==> config.mk <==
export PLATFORM = ihp-sg13g2
export DESIGN_NAME = sub_serial
export DESIGN_NICKNAME = d
export VERILOG_FILES = /design/src/rtl/sub_pkg.sv /design/src/rtl/fs_digit.sv /design/src/rtl/sub_serial.sv
export SDC_FILE = /design/constraint.sdc
export NUM_CORES = 1
export LEC_CHECK = 0
export ABC_CLOCK_PERIOD_IN_PS = 1600
export BUFFER_PORTS_ARGS = -buffer_cell sg13g2_buf_1
export CAP_MARGIN = 25
export CORE_MARGIN = 20
export CORE_UTILIZATION = 35
export CTS_BUF_LIST = sg13g2_buf_4
export DETAILED_ROUTE_END_ITERATION = 10
export GPL_TIMING_DRIVEN = 0
export PLACE_DENSITY = 0.52
export SLEW_MARGIN = 20
export SYNTH_ARGS = -nofsm -noshare
export SYNTH_HDL_FRONTEND = slang
export SYNTH_SLANG_ARGS = --single-unit
==> constraint.sdc <==
create_clock -name clk -period 1.6 [get_ports clk]
set_input_delay 0.32 -clock clk [delete_from_list [all_inputs] [get_ports clk]]
set_output_delay 0.32 -clock clk [all_outputs]
set_load 0.05 [all_outputs]
==> src/rtl/sub_pkg.sv <==
// Shared types for the digit-serial subtractor.
package sub_pkg;

  // Control states of the serial subtractor.
  //   IDLE : waiting for operands
  //   RUN  : one digit processed per clock
  //   DONE : result presented, waiting for the consumer
  typedef enum logic [1:0] {
    IDLE = 2'd0,
    RUN  = 2'd1,
    DONE = 2'd2
  } state_t;

endpackage : sub_pkg

==> src/rtl/fs_digit.sv <==
// Combinational D-bit ripple-borrow subtractor: dif = x - y - bin.
// Built from a chain of one-bit full subtractors; bout is the borrow
// leaving the most significant bit.
module fs_digit #(
  parameter int D = 4
) (
  input  logic [D-1:0] x,
  input  logic [D-1:0] y,
  input  logic         bin,
  output logic [D-1:0] dif,
  output logic         bout
);

  // Borrow entering each bit position; brw[D] leaves the digit.
  logic [D:0] brw;

  // Ripple the borrow from the LSB upwards through one-bit full subtractors.
  always_comb begin
    // NOTE: every variable driven here gets a value before any branch or
    // loop reads it, so no path can leave it unassigned and infer a latch.
    dif    = '0;
    brw    = '0;
    brw[0] = bin;
    for (int i = 0; i < D; i++) begin
      dif[i]     = x[i] ^ y[i] ^ brw[i];
      // Borrow when x < y + borrow at this bit: x=0,y=1, or x==y with a
      // borrow already coming in.
      brw[i + 1] = (~x[i] & y[i]) | (~(x[i] ^ y[i]) & brw[i]);
    end
  end

  assign bout = brw[D];

endmodule : fs_digit

==> src/rtl/sub_serial.sv <==
// Digit-serial subtractor: d = a - b - bi over N bits, D bits per clock.
// Operands are captured on an input handshake, consumed LSB digit first
// through a registered borrow, and the result is held on the output
// handshake until the consumer takes it.
module sub_serial
  import sub_pkg::*;
#(
  parameter int N = 16,
  parameter int D = 4
) (
  input  logic         clk,
  input  logic         rst_n,
  input  logic         in_valid,
  output logic         in_ready,
  input  logic [N-1:0] a,
  input  logic [N-1:0] b,
  input  logic         bi,
  output logic         out_valid,
  input  logic         out_ready,
  output logic [N-1:0] d,
  output logic         bo,
  output logic         ov
);

  // Number of RUN cycles per operation and the counter that tracks them.
  localparam int STEPS = N / D;
  localparam int CW    = (STEPS > 1) ? $clog2(STEPS) : 1;
  localparam logic [CW-1:0] LAST = CW'(STEPS - 1);

  // Reject widths that cannot be split into whole digits.
  if (D < 1 || D > N || (N % D) != 0) begin : g_param_check
    $error("sub_serial: D must satisfy 1 <= D <= N and divide N exactly");
  end

  state_t state;
  state_t state_nxt;

  logic [N-1:0]  a_sh;       // remaining minuend digits, LSB digit next
  logic [N-1:0]  b_sh;       // remaining subtrahend digits, LSB digit next
  logic          brw;        // borrow carried between digits
  logic          a_sign;     // a[N-1] at capture, for overflow
  logic          b_sign;     // b[N-1] at capture, for overflow
  logic [CW-1:0] cnt;        // digits already processed

  logic          load;       // operands accepted on this edge
  logic          last_step;  // current RUN cycle handles the top digit
  logic [D-1:0]  dig_dif;
  logic          dig_bout;
  logic [N-1:0]  d_next;     // d with this cycle's digit shifted in on top

  assign load      = in_valid && in_ready;
  assign last_step = (state == RUN) && (cnt == LAST);

  // One digit of the subtraction per clock.
  fs_digit #(
    .D (D)
  ) u_digit (
    .x    (a_sh[D-1:0]),
    .y    (b_sh[D-1:0]),
    .bin  (brw),
    .dif  (dig_dif),
    .bout (dig_bout)
  );

  // New digit enters at the top of d; after STEPS shifts the first digit
  // has reached the bottom and d is fully aligned.
  always_comb begin
    d_next = N'({dig_dif, d} >> D);
  end

  // State register.
  always_ff @(posedge clk or negedge rst_n) begin
    if (!rst_n) begin
      state <= IDLE;
    end else begin
      // NOTE: clocked state always uses non-blocking assignments so every
      // register samples the pre-edge values, independent of block order.
      state <= state_nxt;
    end
  end

  // Next-state logic.
  always_comb begin
    state_nxt = state;
    unique case (state)
      IDLE: begin
        if (in_valid) state_nxt = RUN;
      end
      RUN: begin
        if (cnt == LAST) state_nxt = DONE;
      end
      DONE: begin
        // Retire; a waiting operand set starts immediately (back-to-back).
        if (out_ready) state_nxt = in_valid ? RUN : IDLE;
      end
      default: state_nxt = IDLE;
    endcase
  end

  // Handshake outputs decoded from the state.
  always_comb begin
    in_ready  = 1'b0;
    out_valid = 1'b0;
    unique case (state)
      IDLE: in_ready = 1'b1;
      RUN:  in_ready = 1'b0;
      DONE: begin
        out_valid = 1'b1;
        // A new operation may start on the same edge the result is retired.
        in_ready  = out_ready;
      end
      default: begin
        in_ready  = 1'b0;
        out_valid = 1'b0;
      end
    endcase
  end

  // Operand capture, digit shifting and result registers.
  always_ff @(posedge clk or negedge rst_n) begin
    if (!rst_n) begin
      a_sh   <= '0;
      b_sh   <= '0;
      brw    <= 1'b0;
      a_sign <= 1'b0;
      b_sign <= 1'b0;
      cnt    <= '0;
      d      <= '0;
      bo     <= 1'b0;
      ov     <= 1'b0;
    end else if (load) begin
      a_sh   <= a;
      b_sh   <= b;
      brw    <= bi;
      a_sign <= a[N-1];
      b_sign <= b[N-1];
      cnt    <= '0;
    end else if (state == RUN) begin
      a_sh <= a_sh >> D;
      b_sh <= b_sh >> D;
      brw  <= dig_bout;
      d    <= d_next;
      cnt  <= cnt + CW'(1);
      if (last_step) begin
        bo <= dig_bout;
        // Overflow: operands of opposite sign and the result's sign differs
        // from the minuend's.
        ov <= (a_sign != b_sign) && (d_next[N-1] != a_sign);
      end
    end
  end

endmodule : sub_serial

==> ihp-sg13g2_excerpts/config.mk <==
# Excerpt of ihp-sg13g2/config.mk
# A value set with ?= is a default, which the design's own settings replace.
export DONT_USE_CELLS += \
sg13g2_lgcp_1 \
sg13g2_sighold \
sg13g2_slgcp_1 \
sg13g2_dfrbp_2
export MIN_ROUTING_LAYER    ?= Metal2
export MAX_ROUTING_LAYER    ?= Metal5
==> ihp-sg13g2_excerpts/tech.lef <==
# Excerpt of ihp-sg13g2/lef/sg13g2_tech.lef
LAYER Metal1
  TYPE ROUTING ;
  DIRECTION HORIZONTAL ;
  PITCH 0.42 ;
  WIDTH 0.16 ;
END Metal1
LAYER Metal2
  TYPE ROUTING ;
  DIRECTION VERTICAL ;
  PITCH 0.48 ;
  WIDTH 0.20 ;
END Metal2
LAYER Metal3
  TYPE ROUTING ;
  DIRECTION HORIZONTAL ;
  PITCH 0.42 ;
  WIDTH 0.20 ;
END Metal3
LAYER Metal4
  TYPE ROUTING ;
  DIRECTION VERTICAL ;
  PITCH 0.48 ;
  WIDTH 0.20 ;
END Metal4
LAYER Metal5
  TYPE ROUTING ;
  DIRECTION HORIZONTAL ;
  PITCH 0.42 ;
  WIDTH 0.20 ;
END Metal5
# Excerpt of ihp-sg13g2/lef/sg13g2_stdcell.lef
SITE CoreSite
  CLASS CORE ;
  SIZE 0.48 BY 3.78 ;
END CoreSite
==> ihp-sg13g2_excerpts/setRC.tcl <==
# Excerpt of ihp-sg13g2/setRC.tcl
# kohm/um and pF/um, for estimates until the routed wires are extracted.
set_layer_rc -layer Metal2 -resistance 2.53519E-03 -capacitance 1.69121E-04
set_layer_rc -layer Metal3 -resistance 1.54329E-03 -capacitance 1.82832E-04
set_layer_rc -layer Metal4 -resistance 6.31424E-04 -capacitance 1.66454E-04
set_layer_rc -layer Metal5 -resistance 6.84051E-04 -capacitance 8.57431E-05
set_wire_rc -signal -resistance 2.07259E-03 -capacitance 1.73072E-04
set_wire_rc -clock -resistance 2.48603E-03 -capacitance 1.44812E-04
==> ihp-sg13g2_excerpts/cells.lib <==
/* An excerpt, not the whole library; the values are those that the flow read. Cells: for some kinds
   of gate, the type with the most instances after synthesis of the first run. Some cells of the
   worst setup path after synthesis of the first run are included. Delay tables are given for some
   arcs of that path. Further tables are examples, with their first few index points only.
   Everything else is left out. */
/* ihp-sg13g2/lib/sg13g2_stdcell_typ_1p20V_25C.lib */
library (sg13g2_stdcell_typ_1p20V_25C) {
  delay_model : table_lookup;
  capacitive_load_unit (1,pf);
  leakage_power_unit : "1pW";
  time_unit : "1ns";
  voltage_unit : "1V";
  input_threshold_pct_fall : 50;
  input_threshold_pct_rise : 50;
  nom_temperature : 25;
  nom_voltage : 1.2;
  output_threshold_pct_fall : 50;
  output_threshold_pct_rise : 50;
  slew_lower_threshold_pct_fall : 20;
  slew_lower_threshold_pct_rise : 20;
  slew_upper_threshold_pct_fall : 80;
  slew_upper_threshold_pct_rise : 80;
  operating_conditions (sg13g2_stdcell_typ_1p20V_25C) {
    process : 1;
    temperature : 25;
    voltage : 1.2;
  }
  power_lut_template (POWER_7x7ds1) {
    variable_1 : input_transition_time;
    variable_2 : total_output_net_capacitance;
  }
  lu_table_template (TIMING_DELAY_7x7ds1) {
    variable_1 : input_net_transition;
    variable_2 : total_output_net_capacitance;
  }
  power_lut_template (passive_POWER_7x1ds1) {
    variable_1 : input_transition_time;
  }
  cell (sg13g2_buf_1) {
    area : 7.2576;
    pin (X) {
      direction : "output";
      function : "A";
      timing () {
        related_pin : "A";
        timing_sense : positive_unate;
        timing_type : combinational;
        cell_rise (TIMING_DELAY_7x7ds1) {
          index_1 ("0.0186, 0.0966, 0.174, 0.3294, 0.6408, 1.263, 2.5074");
          index_2 ("0.001, 0.0234, 0.039, 0.0648, 0.108, 0.18, 0.3");
          values ( \
            "0.0497009, 0.115315, 0.158891, 0.230819, 0.350969, 0.551218, 0.884669", \
            "0.0829743, 0.149228, 0.192875, 0.26469, 0.385024, 0.585176, 0.91895", \
            "0.103788, 0.170779, 0.214343, 0.286279, 0.406452, 0.606907, 0.940268", \
            "0.132908, 0.202704, 0.246186, 0.317797, 0.437829, 0.63809, 0.971759", \
            "0.172056, 0.249008, 0.292117, 0.363637, 0.483223, 0.683356, 1.01661", \
            "0.224761, 0.315172, 0.358203, 0.429152, 0.5489, 0.747993, 1.08054", \
            "0.295565, 0.406667, 0.45348, 0.525325, 0.64542, 0.845755, 1.1786" \
          );
        }
      }
    }
    pin (A) {
      direction : "input";
      capacitance : 0.00226339;
    }
  }
  cell (sg13g2_dfrbpq_1) {
    area : 48.9888;
    cell_leakage_power : 510.516;
    pin (Q) {
      direction : "output";
      function : "IQ";
    }
    pin (CLK) {
      direction : "input";
      capacitance : 0.00276968;
      internal_power () {
        rise_power (passive_POWER_7x1ds1) {
          index_1 ("0.0186, 0.0966");
          values ( \
            "0.0110468, 0.0106605" \
          );
        }
      }
    }
    pin (D) {
      direction : "input";
      capacitance : 0.00141962;
    }
    pin (RESET_B) {
      direction : "input";
      capacitance : 0.00508666;
    }
    ff (IQ,IQN) {
      clear : "RESET_B'";
      clocked_on : "CLK";
      next_state : "D";
    }
  }
  cell (sg13g2_nand2_1) {
    area : 7.2576;
    cell_leakage_power : 81.2456;
    pin (Y) {
      direction : "output";
      function : "!(A*B)";
      internal_power () {
        related_pin : "B";
        rise_power (POWER_7x7ds1) {
          index_1 ("0.0186, 0.0966");
          index_2 ("0.001, 0.0234");
          values ( \
            "0.00191815, 0.00206323", \
            "0.00176814, 0.00192937" \
          );
        }
      }
    }
    pin (A) {
      direction : "input";
      capacitance : 0.00288593;
    }
    pin (B) {
      direction : "input";
      capacitance : 0.00297812;
    }
  }
  cell (sg13g2_o21ai_1) {
    area : 9.072;
    cell_leakage_power : 126.64;
    pin (Y) {
      direction : "output";
      function : "!((A1+A2)*B1)";
      timing () {
        related_pin : "A1";
        timing_sense : negative_unate;
        timing_type : combinational;
        cell_fall (TIMING_DELAY_7x7ds1) {
          index_1 ("0.0186, 0.0966, 0.174, 0.3294, 0.6408, 1.263, 2.5074");
          index_2 ("0.001, 0.0234, 0.039, 0.0648, 0.108, 0.18, 0.3");
          values ( \
            "0.0463427, 0.141384, 0.206096, 0.312835, 0.491527, 0.788969, 1.28459", \
            "0.0732122, 0.176555, 0.241735, 0.348663, 0.527427, 0.824863, 1.32033", \
            "0.089886, 0.206298, 0.274053, 0.382101, 0.560917, 0.858647, 1.35448", \
            "0.11147, 0.254549, 0.329951, 0.444608, 0.626838, 0.925009, 1.42063", \
            "0.137592, 0.328458, 0.419869, 0.550991, 0.749079, 1.05726, 1.55546", \
            "0.166737, 0.433131, 0.552685, 0.716619, 0.949946, 1.29328, 1.81636", \
            "0.199399, 0.565233, 0.732938, 0.954609, 1.25187, 1.66783, 2.264" \
          );
        }
      }
    }
    pin (A1) {
      direction : "input";
      capacitance : 0.00337155;
    }
    pin (A2) {
      direction : "input";
      capacitance : 0.0033406;
    }
    pin (B1) {
      direction : "input";
      capacitance : 0.00320963;
    }
  }
}
=== Word level (Yosys, flattened, before mapping) ===
Index checks and enable logic that the tools add are counted.

* Equality and inequality tests: 8
* Muxes and demuxes: 15
* Bitwise operators: 29
* Reductions and logical operators: 8
* Add/sub/neg operators: 1

{| class="wikitable"
|+ Operators with widths
! cell !! number
|-
| 16-bit 2-to-1 mux || 4
|-
| 2-bit 2-to-1 mux || 5
|-
| 1-bit inverter || 9
|-
| 1-bit AND || 8
|-
| 1-bit XOR || 8
|-
| 2-bit inequality test, second input constant || 3
|-
| 2-bit case mux with 3 select lines || 1
|-
| 3-bit AND reduction || 2
|-
| 2-bit == test, second input constant || 2
|-
| 1-bit 2-to-1 mux || 4
|-
| 1-bit bitwise OR || 4
|-
| 1-bit logical AND || 3
|-
| 2-bit by 1-bit adder with 2-bit output, second input constant || 1
|-
| 2-bit by 1-bit == test with 1-bit output, second input constant || 1
|-
| 2-bit zero test || 1
|-
| 1-bit inequality test || 2
|-
| 1-bit case mux with 2 select lines || 1
|-
| 2-bit AND reduction || 1
|-
| 2-bit nonzero test || 1
|}

* Output and inout bits: 20
* Word-level logic and storage cells: 71
* Input bits: 37
* Bits in registers: 57

=== Depth between registers and ports, before layout ===
Gate-level depths: netlist of the first run.

* Word-level depth: 12
* Gate-level depth with buffers: 8
* Mapped depth without buffers: 6

=== Modules after synthesis ===
From an unflattened synthesis of the first run, not the netlist that was laid out.

* Cells, all modules: 196
* Area, all modules: 4922.5 sq um

{| class="wikitable"
|+ Modules (own cells, without submodules)
! module !! seq. area each (sq um) !! area each (sq um) !! times used !! cells an instance
|-
| sub_serial || 2792.4 || 4663.0 || 1 || 171
|-
| fs_digit || 0.0 || 259.5 || 1 || 25
|}

=== Worst setup path before layout of the first run ===
No wires, ideal clock.

* Kind: input -> register
* Start: in out_ready
* End: reg a_sh[0]
* Path buffers: 3
* Arrival time: 1.359 ns
* Stages: 7
* Path slack: 0.115 ns
* Cell sequence: inv_1 a21oi_1 and2_1 buf_1 buf_2 buf_1 o21ai_1

* Cells in the longest elaborated chain, start to end: 3

{| class="wikitable"
|+ Ends and longest elaborated chain
! element !! RTL line !! source
|-
| from (decl) || sub_serial.sv:19 || <nowiki>input logic out_ready,</nowiki>
|-
| 1-bit case mux with 2 select lines * || sub_serial.sv:104 || <nowiki>unique case (state)</nowiki>
|-
| net in_ready || sub_serial.sv:14 || <nowiki>output logic in_ready,</nowiki>
|-
| 1-bit logical AND * || sub_serial.sv:51 || <nowiki>assign load = in_valid && in_ready;</nowiki>
|-
| 16-bit 2-to-1 mux or 2-bit nonzero test (tied branches) || - ||
|-
| to (signal assigned) || sub_serial.sv:139 || <nowiki>a_sh <= a_sh >> D;</nowiki>
|-
| to (decl) || sub_serial.sv:38 || <nowiki>logic [N-1:0] a_sh;</nowiki>
|}

Mark *: on every way through the listed nets, which the timed path passes. The rest lies on a longest branch.
A chain may end at the register's enable or synchronous reset.

=== Worst setup path after layout of the first run ===
* Start: reg brw
* End: reg ov

* Cells in the longest elaborated chain, start to end: 9

{| class="wikitable"
|+ Ends and longest elaborated chain
! element !! RTL line !! source
|-
| from (decl) || sub_serial.sv:40 || <nowiki>logic brw;</nowiki>
|-
| from (signal assigned) || sub_serial.sv:134 || <nowiki>brw <= bi;</nowiki>
|-
| from (signal assigned) || sub_serial.sv:141 || <nowiki>brw <= dig_bout;</nowiki>
|-
| 1-bit AND || fs_digit.sv:28 || <nowiki>brw[i + 1] = (~x[i] & y[i]) | (~(x[i] ^ y[i]) & brw[i]);</nowiki>
|-
| 1-bit bitwise OR || fs_digit.sv:28 ||
|-
| 1-bit AND || fs_digit.sv:28 ||
|-
| 1-bit bitwise OR || fs_digit.sv:28 ||
|-
| 1-bit AND || fs_digit.sv:28 ||
|-
| 1-bit bitwise OR || fs_digit.sv:28 ||
|-
| 1-bit XOR || fs_digit.sv:25 || <nowiki>dif[i] = x[i] ^ y[i] ^ brw[i];</nowiki>
|-
| 1-bit inequality test || sub_serial.sv:148 || <nowiki>ov <= (a_sign != b_sign) && (d_next[N-1] != a_sign);</nowiki>
|-
| 1-bit logical AND || sub_serial.sv:148 ||
|-
| to (signal assigned) || sub_serial.sv:148 ||
|-
| to (decl) || sub_serial.sv:22 || <nowiki>output logic ov</nowiki>
|}

No other way between the ends.

=== Use of the excerpt's cells after synthesis of the first run ===
{| class="wikitable"
|+ Cells by type
! library cell !! number !! total area (sq um)
|-
| dfrbpq_1 || 57 || 2792.4
|-
| nand2_1 || 53 || 384.7
|-
| o21ai_1 || 21 || 190.5
|-
| buf_1 || 13 || 94.3
|-
| other types (18) || 105 || 1151.5
|-
| total || 249 || 4613.3
|}

=== Worst setup path after synthesis of the first run, arc by arc ===
No wires, ideal clock.

* Kind: input -> register
* Input arrival: 0.3200 ns

{| class="wikitable"
|+ Arc by arc
! library cell !! arc !! edges !! input transition (ns) !! load (pF) !! cell delay (ns) !! arrival at the output (ns)
|-
| inv_1 || A -> Y || rise -> fall || 0.0000 || 0.0059 || 0.0252 || 0.3452
|-
| a21oi_1 || A1 -> Y || fall -> rise || 0.0210 || 0.0557 || 0.3661 || 0.7113
|-
| and2_1 || B -> X || rise -> rise || 0.4788 || 0.0023 || 0.1777 || 0.8890
|-
| buf_1 || A -> X || rise -> rise || 0.0364 || 0.0130 || 0.0925 || 0.9815
|-
| buf_2 || A -> X || rise -> rise || 0.0628 || 0.0306 || 0.1230 || 1.1045
|-
| buf_1 || A -> X || rise -> rise || 0.0735 || 0.0337 || 0.1681 || 1.2726
|-
| o21ai_1 || A1 -> Y || rise -> fall || 0.1455 || 0.0014 || 0.0859 || 1.3585
|}

* Arrival time: 1.3585 ns
* Required time: 1.4738 ns
* Path slack: 0.1152 ns

==> results of run 1 <==
## cell type report
type | count | area, um2
Fill cell | 787 | 7050
Sequential cell | 57 | 2790
Multi-Input combinational cell | 166 | 1650
Timing Repair Buffer | 79 | 573
Clock buffer | 17 | 247
Buffer | 14 | 103
Inverter | 12 | 65.3
Clock inverter | 7 | 38.1
## layer usage
metal,global-route usage (%),up-vias
Metal1,-,1088
Metal2,13.4,848
Metal3,9.18,10
Metal4,0,0
Metal5,0,-
## synth_stat cells (3+ instances only)
master	count
sg13g2_xnor2_1	5
sg13g2_dfrbpq_1	57
sg13g2_a22oi_1	18
sg13g2_o21ai_1	21
sg13g2_nand2_1	53
sg13g2_mux2_1	16
sg13g2_nor2_1	4
sg13g2_nand3_1	8
sg13g2_and2_1	10
sg13g2_nand2b_1	6
sg13g2_inv_1	12
sg13g2_xor2_1	4
sg13g2_buf_1	13
sg13g2_nor2b_1	3
sg13g2_a21oi_1	11
## where the power goes
group	internal [W]	switching, W
clock network	0.000398	0.000349
logic	0.000818	0.00125
registers	0.00286	0.000255
## worst paths after layout
kind / start / to / slack, ns / cells after the start
worst max-delay path: brw / ov / 0.20 / 6
worst min-delay path: b[0] / b_sh[0] / 0.19 / 3
worst max register to register: brw / ov / 0.20 / 6
worst min register to register: ov / ov / 0.28 / 2
max in group asynchronous: rst_n / d[13] / 0.73 / 4
min in group asynchronous: rst_n / d[14] / 0.52 / 3
## critical path, cell delays in order, from the launching register on
cell and delay [ns]:
sg13g2_dfrbpq_1 0.24, sg13g2_nand2b_1 0.10, sg13g2_nand4_1 0.14, sg13g2_a221oi_1 0.30, sg13g2_xnor2_1 0.21, sg13g2_mux2_1 0.20, sg13g2_o21ai_1 0.07
## registers in the layout (all words and copies together), names as in the netlist
register and flops:
d 16, state 2, cnt 2, b_sign 1, bo 1, ov 1, brw 1, a_sh 16
a_sign 1, b_sh 16
## kinds of logic after synthesis
kind of cell | after synthesis
AO/OA/AOI/OAI | 53
buffers and inverters | 26
AND/OR/NAND/NOR | 88
flip-flops | 57
XOR/XNOR | 9
multiplexers | 16
## metrics by stage
step	instances	util, %	worst slack [ns]	hold slack [ns]	setup TNS [ns]
after floorplan	249	-	0.115	0.265	0
after global placement	305	40.1	-0.419	0.271	-22.85
after detailed placement	328	41.4	0.0184	0.274	0
after CTS	352	43.7	0.168	0.178	0
after global routing	352	43.7	0.0368	0.167	0
final	352	43.7	0.204	0.190	0
==> metrics.yaml, run 1 <==
power_density_nw_per_um2: 1080
cell_row_count: 29
core_area_um2: 12500
detailedRoute.firstIterationViolations: 95
yosys.area_share.simple_pct: 15.3
stdcell_area_um2: 5470
ios: 57
synth-seq-cells: 57
antennaDiodeCount: 0
power.static_leakage_nw: 460
synth_comb_area_leader: "simple AND/OR/NAND/NOR gates"
placed_cell_area_um2: 5190
drc: 0
synth_top_area_share_pct: 60.5
run_status: "finished with violations"
final_period_minus_worst_setup_slack_ns: 1.40
gp_congestion: 0.512
synth_fp_nets: 286
clk_pin_slew_ns: 0.04
dominantRegCellSynth: "sg13g2_dfrbpq_1"
synthesis.area_um2: 4610
final_common_cell: "sg13g2_buf_1"
worstMarginPinSlew_ns: 0.291
worst-setup-path-type: "flip-flop to flip-flop"
ctsLongestPathBuffers: 2
syn-mean-instance-area_um2: 18.5
tritoncts: "done"
grt_pass1_vias: 2139
cts_post_setup_buffers_inserted: 0
wl_metal3_um: 4220
io_buffer_count: 56
synth.area.top_cells: "sg13g2_dfrbpq_1 61%, sg13g2_nand2_1 8.3%, sg13g2_mux2_1 6.3%, sg13g2_a22oi_1 4.2%, sg13g2_o21ai_1 4.1%"
netlist_instances: 249
initial_antenna_violation_count: 0
topRoutingLayerUsed: "Metal4"
finalHoldViolCount: 0
yosysUniqueCellTypes: 22
die_width_um: 155
grt_setup_unrepaired: "false"
floorplan.initialDensity_pct: 36.8
hpwl_reported_at_the_end_of_detailed_placement_um: 7190
synth_seq_area_share_pct: 60.5
finish.net_count: 384
start_kind: "flip-flop"
ctsHoldBuffers: 0
critical_path_required_ns: 1.75
violations_in_the_final_reports: "max-fanout violations"
number_of_tap_cells_added_at_floorplan: 0
max-vdd-ir-drop_v: 0.0111
design.die.area_um2: 24000
total_power_w: 0.00592
number_of_clock_buffers_inserted_by_tritoncts: 17
detail_route.first_pass.iterations: 3
fanout_violations: 1
largest_net_degree_at_the_start_of_global_routing: 17
die_y_um: 155
globalRouteOverflowTotal: 0
clock_tree.root_cell: "sg13g2_buf_4"
post_route_cells_drive_above_1_share_pct: 5.97
yosysTopAreaCell: "sg13g2_dfrbpq_1"
total_length_of_routed_metal4_wires_um: 28
clock_skew_ns: 0.00396
grt_first_pass_wirelength_um: 14100
maximum_clock_frequency_ghz: 0.716
cts.repair.resized: 0
synthesis.yosys.warnings: 1
area_growth_syn_to_layout_pct: 18.6
commonest_non_fill_non_tap_cells_in_the_layout: "92 x sg13g2_buf_1, 57 x sg13g2_dfrbpq_1, 53 x sg13g2_nand2_1"
wl_per_cell_um: 26.0
maxSlewHeadroom_pct: 88.4
grt_usage_pct: 5.52
routed_wl_um: 9160
timing.hold.worst.class: "input pin to flip-flop"
post_synthesis_compound_gate_area_fraction_pct: 11.4
setup_violations: 0
cap_violations: 0
vias: 1946
clock_tree.htree_level_count: 4
antenna_violating_nets_post_route: 0
maxSlewViolCount: 0
post_detailed_route_via_to_cell_ratio: 5.53
cts.sinks: 57
wl_metal2_um: 4920
clk_latency_ns: 0.28
cp-end-kind: "flip-flop"
post-route-period-util_pct: 87.2
post_synth_mux_area_share_pct: 6.29
yosys.area_share.xor_xnor_pct: 2.83
cp_max_fo: 5
critical_path_arrival_ns: 1.54
No activity file was read; power rests on OpenSTA's default activity.
==> inputs of run 2 (changes only) <==
--- a/config.mk
+++ b/config.mk
@@ -6,7 +6,7 @@
 export NUM_CORES = 1
 export LEC_CHECK = 0
 export ABC_CLOCK_PERIOD_IN_PS = 1600
-export BUFFER_PORTS_ARGS = -buffer_cell sg13g2_buf_1
+export BUFFER_PORTS_ARGS = -buffer_cell sg13g2_buf_2
 export CAP_MARGIN = 25
 export CORE_MARGIN = 20
 export CORE_UTILIZATION = 35
==> run 2 against run 1 <==
  * Core utilization is 0.81 points higher
  * Clock skew about the same
  * Via count shrank 0.92%
  * The run still ends with max-fanout violations unresolved
  * Combinational power up 2%
  * First-iteration DRC count up 18%
  * Wire length up 0.31%
  * Clock power decreased by 1%
  * Critical path depth did not move
  * Final cell count stayed put
  * Die area unchanged
  * Non-clock buffer count did not move
  * Sequential share of layout area down 0.93 points
  * Largest power group unchanged
==> metrics.yaml, run 2 (same netlist as run 1, synthesis figures left out) <==
timing.hold.worst.class: "input pin to flip-flop"
final_period_minus_worst_setup_slack_ns: 1.39  # -0.00967 ns
fanout_violations: 1  # unchanged
wl_per_cell_um: 26.1  # +0.31%
die_width_um: 155  # unchanged
post-route-period-util_pct: 86.6  # -0.60 points
run_status: "finished with violations"
core_area_um2: 12500  # unchanged
ctsHoldBuffers: 0  # unchanged
violations_in_the_final_reports: "max-fanout violations"
wl_metal2_um: 4840  # -1.6%
worst_hold_path.num_cells: 3  # unchanged
clk_latency_ns: 0.28  # about the same
finish.net_count: 384  # unchanged
post_layout_nonfiller_instances: 352  # unchanged
grt_setup_unrepaired: "false"
power.static_leakage_nw: 456  # -0.83%
vias: 1928  # -0.92%
largest_net_degree_at_the_start_of_global_routing: 17  # unchanged
ios: 57  # unchanged
post_route_cells_drive_above_1_share_pct: 21.9  # +16 points
cap_violations: 0  # unchanged
cts.repair.resized: 0  # unchanged
worst-r2r-cell-count: 6  # unchanged
ctsLongestPathBuffers: 2  # unchanged
clock_skew_ns: 0.00380  # -0.000159 ns
floorplan.initialDensity_pct: 36.8  # unchanged
post_detailed_route_via_to_cell_ratio: 5.48  # -0.92%
maximum_clock_frequency_ghz: 0.721  # +0.70%
die_y_um: 155  # unchanged
critical_path.n_buffers_inverters: 0  # unchanged
grt_first_pass_wirelength_um: 14200  # +0.35%
crit_path_cell_trace: "nand2b_1 -> nand4_1 -> a221oi_1 -> xnor2_1 -> mux2_1 -> o21ai_1"
critical_path.top_delay_family: "compound AO/OA/AOI/OAI gates"
gp_congestion: 0.511  # about the same
detail_route.first_pass.iterations: 4  # +1
antenna_violating_nets_post_route: 0  # unchanged
wl_metal3_um: 4270  # +1.4%
globalRouteOverflowTotal: 0  # unchanged
critical_path.max_stage_delay_ns: 0.30  # about the same
routed_wl_um: 9190  # +0.31%
final.setup.tns_ns: 0  # unchanged
min-delay-start: "b[0]"
design.die.area_um2: 24000  # unchanged
commonest_non_fill_non_tap_cells_in_the_layout: "57 x sg13g2_buf_2, 57 x sg13g2_dfrbpq_1, 53 x sg13g2_nand2_1"
io_buffer_count: 56  # unchanged
n_fill_cell: 785  # -0.25%
clock_tree.htree_level_count: 4  # unchanged
maxSlewHeadroom_pct: 88.9  # +0.48 points
cp-end-kind: "flip-flop"
reg_top3: "a_sh x16, b_sh x16, d x16"
grt_usage_pct: 5.54  # +0.021 points
cell_row_count: 29  # unchanged
maxSlewViolCount: 0  # unchanged
start_kind: "flip-flop"
worst_r2r_startpoint: "brw"
detailedRoute.firstIterationViolations: 112  # +18%
number_of_tap_cells_added_at_floorplan: 0  # unchanged
r2r_setup_slack_ns: 0.21  # about the same
cts.sinks: 57  # unchanged
clk_pin_slew_ns: 0.04  # about the same
worst-setup-path-type: "flip-flop to flip-flop"
cp_max_fo: 5  # unchanged
total_length_of_routed_metal4_wires_um: 74  # +160%
initial_antenna_violation_count: 0  # unchanged
hpwl_reported_at_the_end_of_detailed_placement_um: 7220  # +0.45%
area_growth_syn_to_layout_pct: 20.8
critical_path_arrival_ns: 1.53  # about the same
antennaDiodeCount: 0  # unchanged
worstMarginPinSlew_ns: 0.279  # -0.0121 ns
finalHoldViolCount: 0  # unchanged
critical_path_required_ns: 1.75  # about the same
critical_path.reg2reg.endpoint: "ov"
critical_path.slowest_cell: "sg13g2_a221oi_1"
grt_pass1_vias: 2143  # +0.19%
cts_post_setup_buffers_inserted: 0  # unchanged
worstHoldEndpoint: "b_sh[0]"
clock_tree.root_cell: "sg13g2_buf_4"
dp_cells: 328  # unchanged
drc: 0  # unchanged
number_of_clock_buffers_inserted_by_tritoncts: 17  # unchanged
tritoncts: "done"
setup_violations: 0  # unchanged
max-vdd-ir-drop_v: 0.0219  # +98%
power_density_nw_per_um2: 1070  # -1.2%
[run 2: metrics by stage]
step	util (%)	hold WS (ns)	power [W]	area (um2)	setup slack, ns
floorplan	-	0.265	0.00462	4610	0.115
global placement	40.9	0.272	0.00518	5120	0.206
detailed placement	42.2	0.279	0.00529	5290	0.0308
CTS	44.5	0.182	0.00604	5570	0.178
global route	44.5	0.175	0.00631	5570	0.0702
finish	44.5	0.198	0.00596	5570	0.214
[run 2: layout make-up]
cell class                 instances  area (um2)  share of cell area [%]
buffer                            14         103                    1.86
clock buffer                      17         247                    4.43
clock inverter                     7        38.1                   0.684
inverter                          12        65.3                    1.17
multi-input combinational        166        1650                    29.7
sequential                        57        2790                    50.1
timing repair buffer              79         675                    12.1
[run 2: where the power goes]
| group | switching (W) | internal, W | total [W] |
|---|---|---|---|
| Sequential | 0.000259 | 0.00286 | 0.00312 |
| Clock | 0.000341 | 0.000398 | 0.000739 |
| Combinational | 0.00123 | 0.000878 | 0.00211 |
| Total | 0.00183 | 0.00413 | 0.00596 |
[run 2: per-layer routing]
metal   global-route usage, %  share of wire [%]  vias up
Metal4                      0               0.81        0
Metal5                      0                  0        -
Metal2                   13.3                 53      820
Metal1                      -                  -     1092
Metal3                   9.28                 47       16
[run 2: worst max path at each step]
stage	from	end	slack, ns	cells after the start
2_1_floorplan	out_ready	a_sh[0]	0.12	7
3_3_place_gp	out_ready	a_sh[9]	0.21	9
3_5_place_dp	out_ready	b_sh[2]	0.03	10
4_1_cts	brw	ov	0.18	6
5_1_grt	state[1]	b_sh[1]	0.07	8
6_report	brw	ov	0.21	6
[run 2: tightest hold or removal path: stages]
cell and delay [ns]:
sg13g2_buf_2 0.06, sg13g2_nand2_1 0.03, sg13g2_o21ai_1 0.03
==> inputs of run 3 (changes only) <==
--- a/config.mk
+++ b/config.mk
@@ -14,6 +14,7 @@
 export DETAILED_ROUTE_END_ITERATION = 10
 export GPL_TIMING_DRIVEN = 0
 export PLACE_DENSITY = 0.52
+export REMOVE_ABC_BUFFERS = 1
 export SLEW_MARGIN = 20
 export SYNTH_ARGS = -nofsm -noshare
 export SYNTH_HDL_FRONTEND = slang
==> run 3 against run 2 <==
  * The run still ends with max-fanout violations unresolved
  * Critical endpoint is now a_sh[15]
  * Register-to-register slack got worse by 0.07 ns
  * Largest cell class unchanged
  * Hold slack got worse by 0.0011 ns
  * Non-clock buffer count fell by 5
  * Final area fell by 0.62%
  * Combinational power barely moved
  * Critical path depth rose by 2
  * Power fell by 0.28%
  * Core utilization fell by 0.28 points
  * First-iteration DRC count fell by 6.3%
  * Clock power rose by 2%
==> metrics.yaml, run 3 (same netlist as run 1, synthesis figures left out) <==
violations_in_the_final_reports: "max-fanout violations"
critical_path.startpoint: "state[0]"
netSwitchingFraction_pct: 30.6  # -0.062 points
die_width_um: 155  # unchanged
detailedRoute.firstIterationViolations: 105  # -6.3%
dp_cells: 322  # -1.8%
tritoncts: "done"
finish.net_count: 379  # -1.3%
worstMarginPinSlew_ns: 0.238  # -0.0411 ns
grt_usage_pct: 5.42  # -0.12 points
clk_latency_ns: 0.28  # about the same
net-switching-power_w: 0.00182  # -0.48%
worst-setup-path-type: "flip-flop to flip-flop"
start_kind: "flip-flop"
reg_top3: "a_sh x16, b_sh x16, d x16"
internal_power_w: 0.00413  # -0.19%
vias: 1921  # -0.36%
maximum_clock_frequency_ghz: 0.686  # -5.0%
design.die.area_um2: 24000  # unchanged
maxSlewHeadroom_pct: 90.5  # +1.6 points
clock_skew_ns: 0.00505  # +0.00125 ns
antenna_violating_nets_post_route: 0  # unchanged
layout.area.seq_um2: 2790  # unchanged
number_of_clock_buffers_inserted_by_tritoncts: 17  # unchanged
maxSlewViolCount: 0  # unchanged
drc: 0  # unchanged
cap_violations: 0  # unchanged
hpwl_reported_at_the_end_of_detailed_placement_um: 6860  # -5.0%
power_frac_seq_pct: 52.2  # about the same
p_comb_share_pct: 35.2  # about the same
multiInputGateArea_um2: 1650  # unchanged
area_growth_syn_to_layout_pct: 20.1
power_density_nw_per_um2: 1070  # +0.34%
globalRouteOverflowTotal: 0  # unchanged
clock_tree.root_cell: "sg13g2_buf_4"
grt_first_pass_wirelength_um: 13900  # -2.0%
setup_violations: 0  # unchanged
r2r_setup_slack_ns: 0.14  # -0.07 ns
grt_pass1_vias: 2066  # -3.6%
ctsLongestPathBuffers: 2  # unchanged
die_y_um: 155  # unchanged
largest_net_degree_at_the_start_of_global_routing: 17  # unchanged
grt_setup_unrepaired: "false"
timing.hold.worst.class: "input pin to flip-flop"
power.static_leakage_nw: 460  # +0.76%
io_buffer_count: 56  # unchanged
ios: 57  # unchanged
critical_path_arrival_ns: 1.62  # +0.09 ns
cts.sinks: 57  # unchanged
critical_path_required_ns: 1.76  # about the same
commonest_non_fill_non_tap_cells_in_the_layout: "58 x sg13g2_buf_2, 57 x sg13g2_dfrbpq_1, 53 x sg13g2_nand2_1"
number_of_tap_cells_added_at_floorplan: 0  # unchanged
worst-r2r-cell-count: 8  # +2
max-vdd-ir-drop_v: 0.0121  # -45%
post_route_cells_drive_above_1_share_pct: 22.5  # +0.60 points
n_fill_cell: 781  # -0.51%
cp_max_fo: 8  # +3
antennaDiodeCount: 0  # unchanged
post-route-period-util_pct: 91.2  # +4.5 points
min-delay-start: "b[1]"
routed_wl_um: 8930  # -2.9%
final_common_cell: "sg13g2_buf_2"
cp-end-kind: "flip-flop"
fanout_violations: 1  # unchanged
final_period_minus_worst_setup_slack_ns: 1.46  # +0.0722 ns
cell_row_count: 29  # unchanged
post_detailed_route_via_to_cell_ratio: 5.54  # +1.1%
wl_per_cell_um: 25.7  # -1.5%
run_status: "finished with violations"
clock_tree.htree_level_count: 4  # unchanged
post_layout_nonfiller_instances: 347  # -1.4%
clock_share_of_power_pct: 12.6  # +0.2 points
stdcell_area_um2: 5540  # -0.62%
detail_route.first_pass.iterations: 4  # unchanged
core_area_um2: 12500  # unchanged
finalHoldViolCount: 0  # unchanged
initial_antenna_violation_count: 0  # unchanged
gp_congestion: 0.505  # -1.2%
clk_pin_slew_ns: 0.04  # about the same
worst_hold_path.num_cells: 3  # unchanged
placed_cell_area_um2: 5240  # -0.86%
floorplan.initialDensity_pct: 36.8  # unchanged
worst_r2r_startpoint: "state[0]"
run 3: cell types whose count changed in the layout (fill, tap and decap cells not counted):
cell,before,now
sg13g2_buf_2,57,58
sg13g2_buf_1,36,30
run 3: critical path, stage by stage (launching register included):
cell and delay (ns):
sg13g2_dfrbpq_1 0.21, sg13g2_nor2b_1 0.19, sg13g2_buf_1 0.23, sg13g2_buf_1 0.23, sg13g2_nor2_2 0.06, sg13g2_buf_1 0.11, sg13g2_buf_1 0.16, sg13g2_a22oi_1 0.11
sg13g2_inv_1 0.04
run 3: what timing repair did:
| action | CTS | global route |
|---|---|---|
| endpoints found under the setup margin | 0 | 17 |
| setup buffers | 0 | 1 |
| hold buffers | 0 | 0 |
| resized for setup | 0 | 1 |
run 3: through the flow:
step	power [W]	utilization [%]	TNS (ns)	worst slack, ns	hold slack (ns)
2_1_floorplan	0.00458	-	-4.23	-0.258	0.265
3_3_place_gp	0.00513	40.1	-28.77	-0.975	0.274
3_5_place_dp	0.00523	41.9	-1.45	-0.137	0.275
4_1_cts	0.00600	44.1	0	0.0668	0.182
5_1_grt	0.00629	44.2	0	0.00157	0.169
6_report	0.00594	44.2	0	0.142	0.197
run 3: layout make-up:
class / instances / area share, %
multi-input cells: 166 / 29.8
repair buffers: 88 / 13.4
inverters: 12 / 1.18
flip-flops and latches: 57 / 50.4
clock inverters: 7 / 0.688
clock buffers: 17 / 4.45
run 3: path summary, 6_finish.rpt:
kind,endpoint
setup / recovery,a_sh[15]
hold / removal,b_sh[1]
setup reg to reg,a_sh[15]
hold reg to reg,b_sh[6]
max in group asynchronous,d[6]
min in group asynchronous,state[1]
run 3: layer usage:
layer   GRT usage (%)  up-vias  share of wire [%]  wire, um
Metal1              -     1080                  -         -
Metal2           13.5      831                 54      4830
Metal3           8.71       10                 45      4000
Metal4              0        0                1.1        98
Metal5              0        -                  0         0
run 3: power by group through the flow:
stage	logic, W	clock network [W]	registers (W)
after global routing	0.00231	0.000832	0.00315
final	0.00209	0.000751	0.00310
after global placement	0.00201	0	0.00312
after detailed placement	0.00210	0	0.00313
after floorplan	0.00116	0	0.00342
after CTS	0.00211	0.000779	0.00311
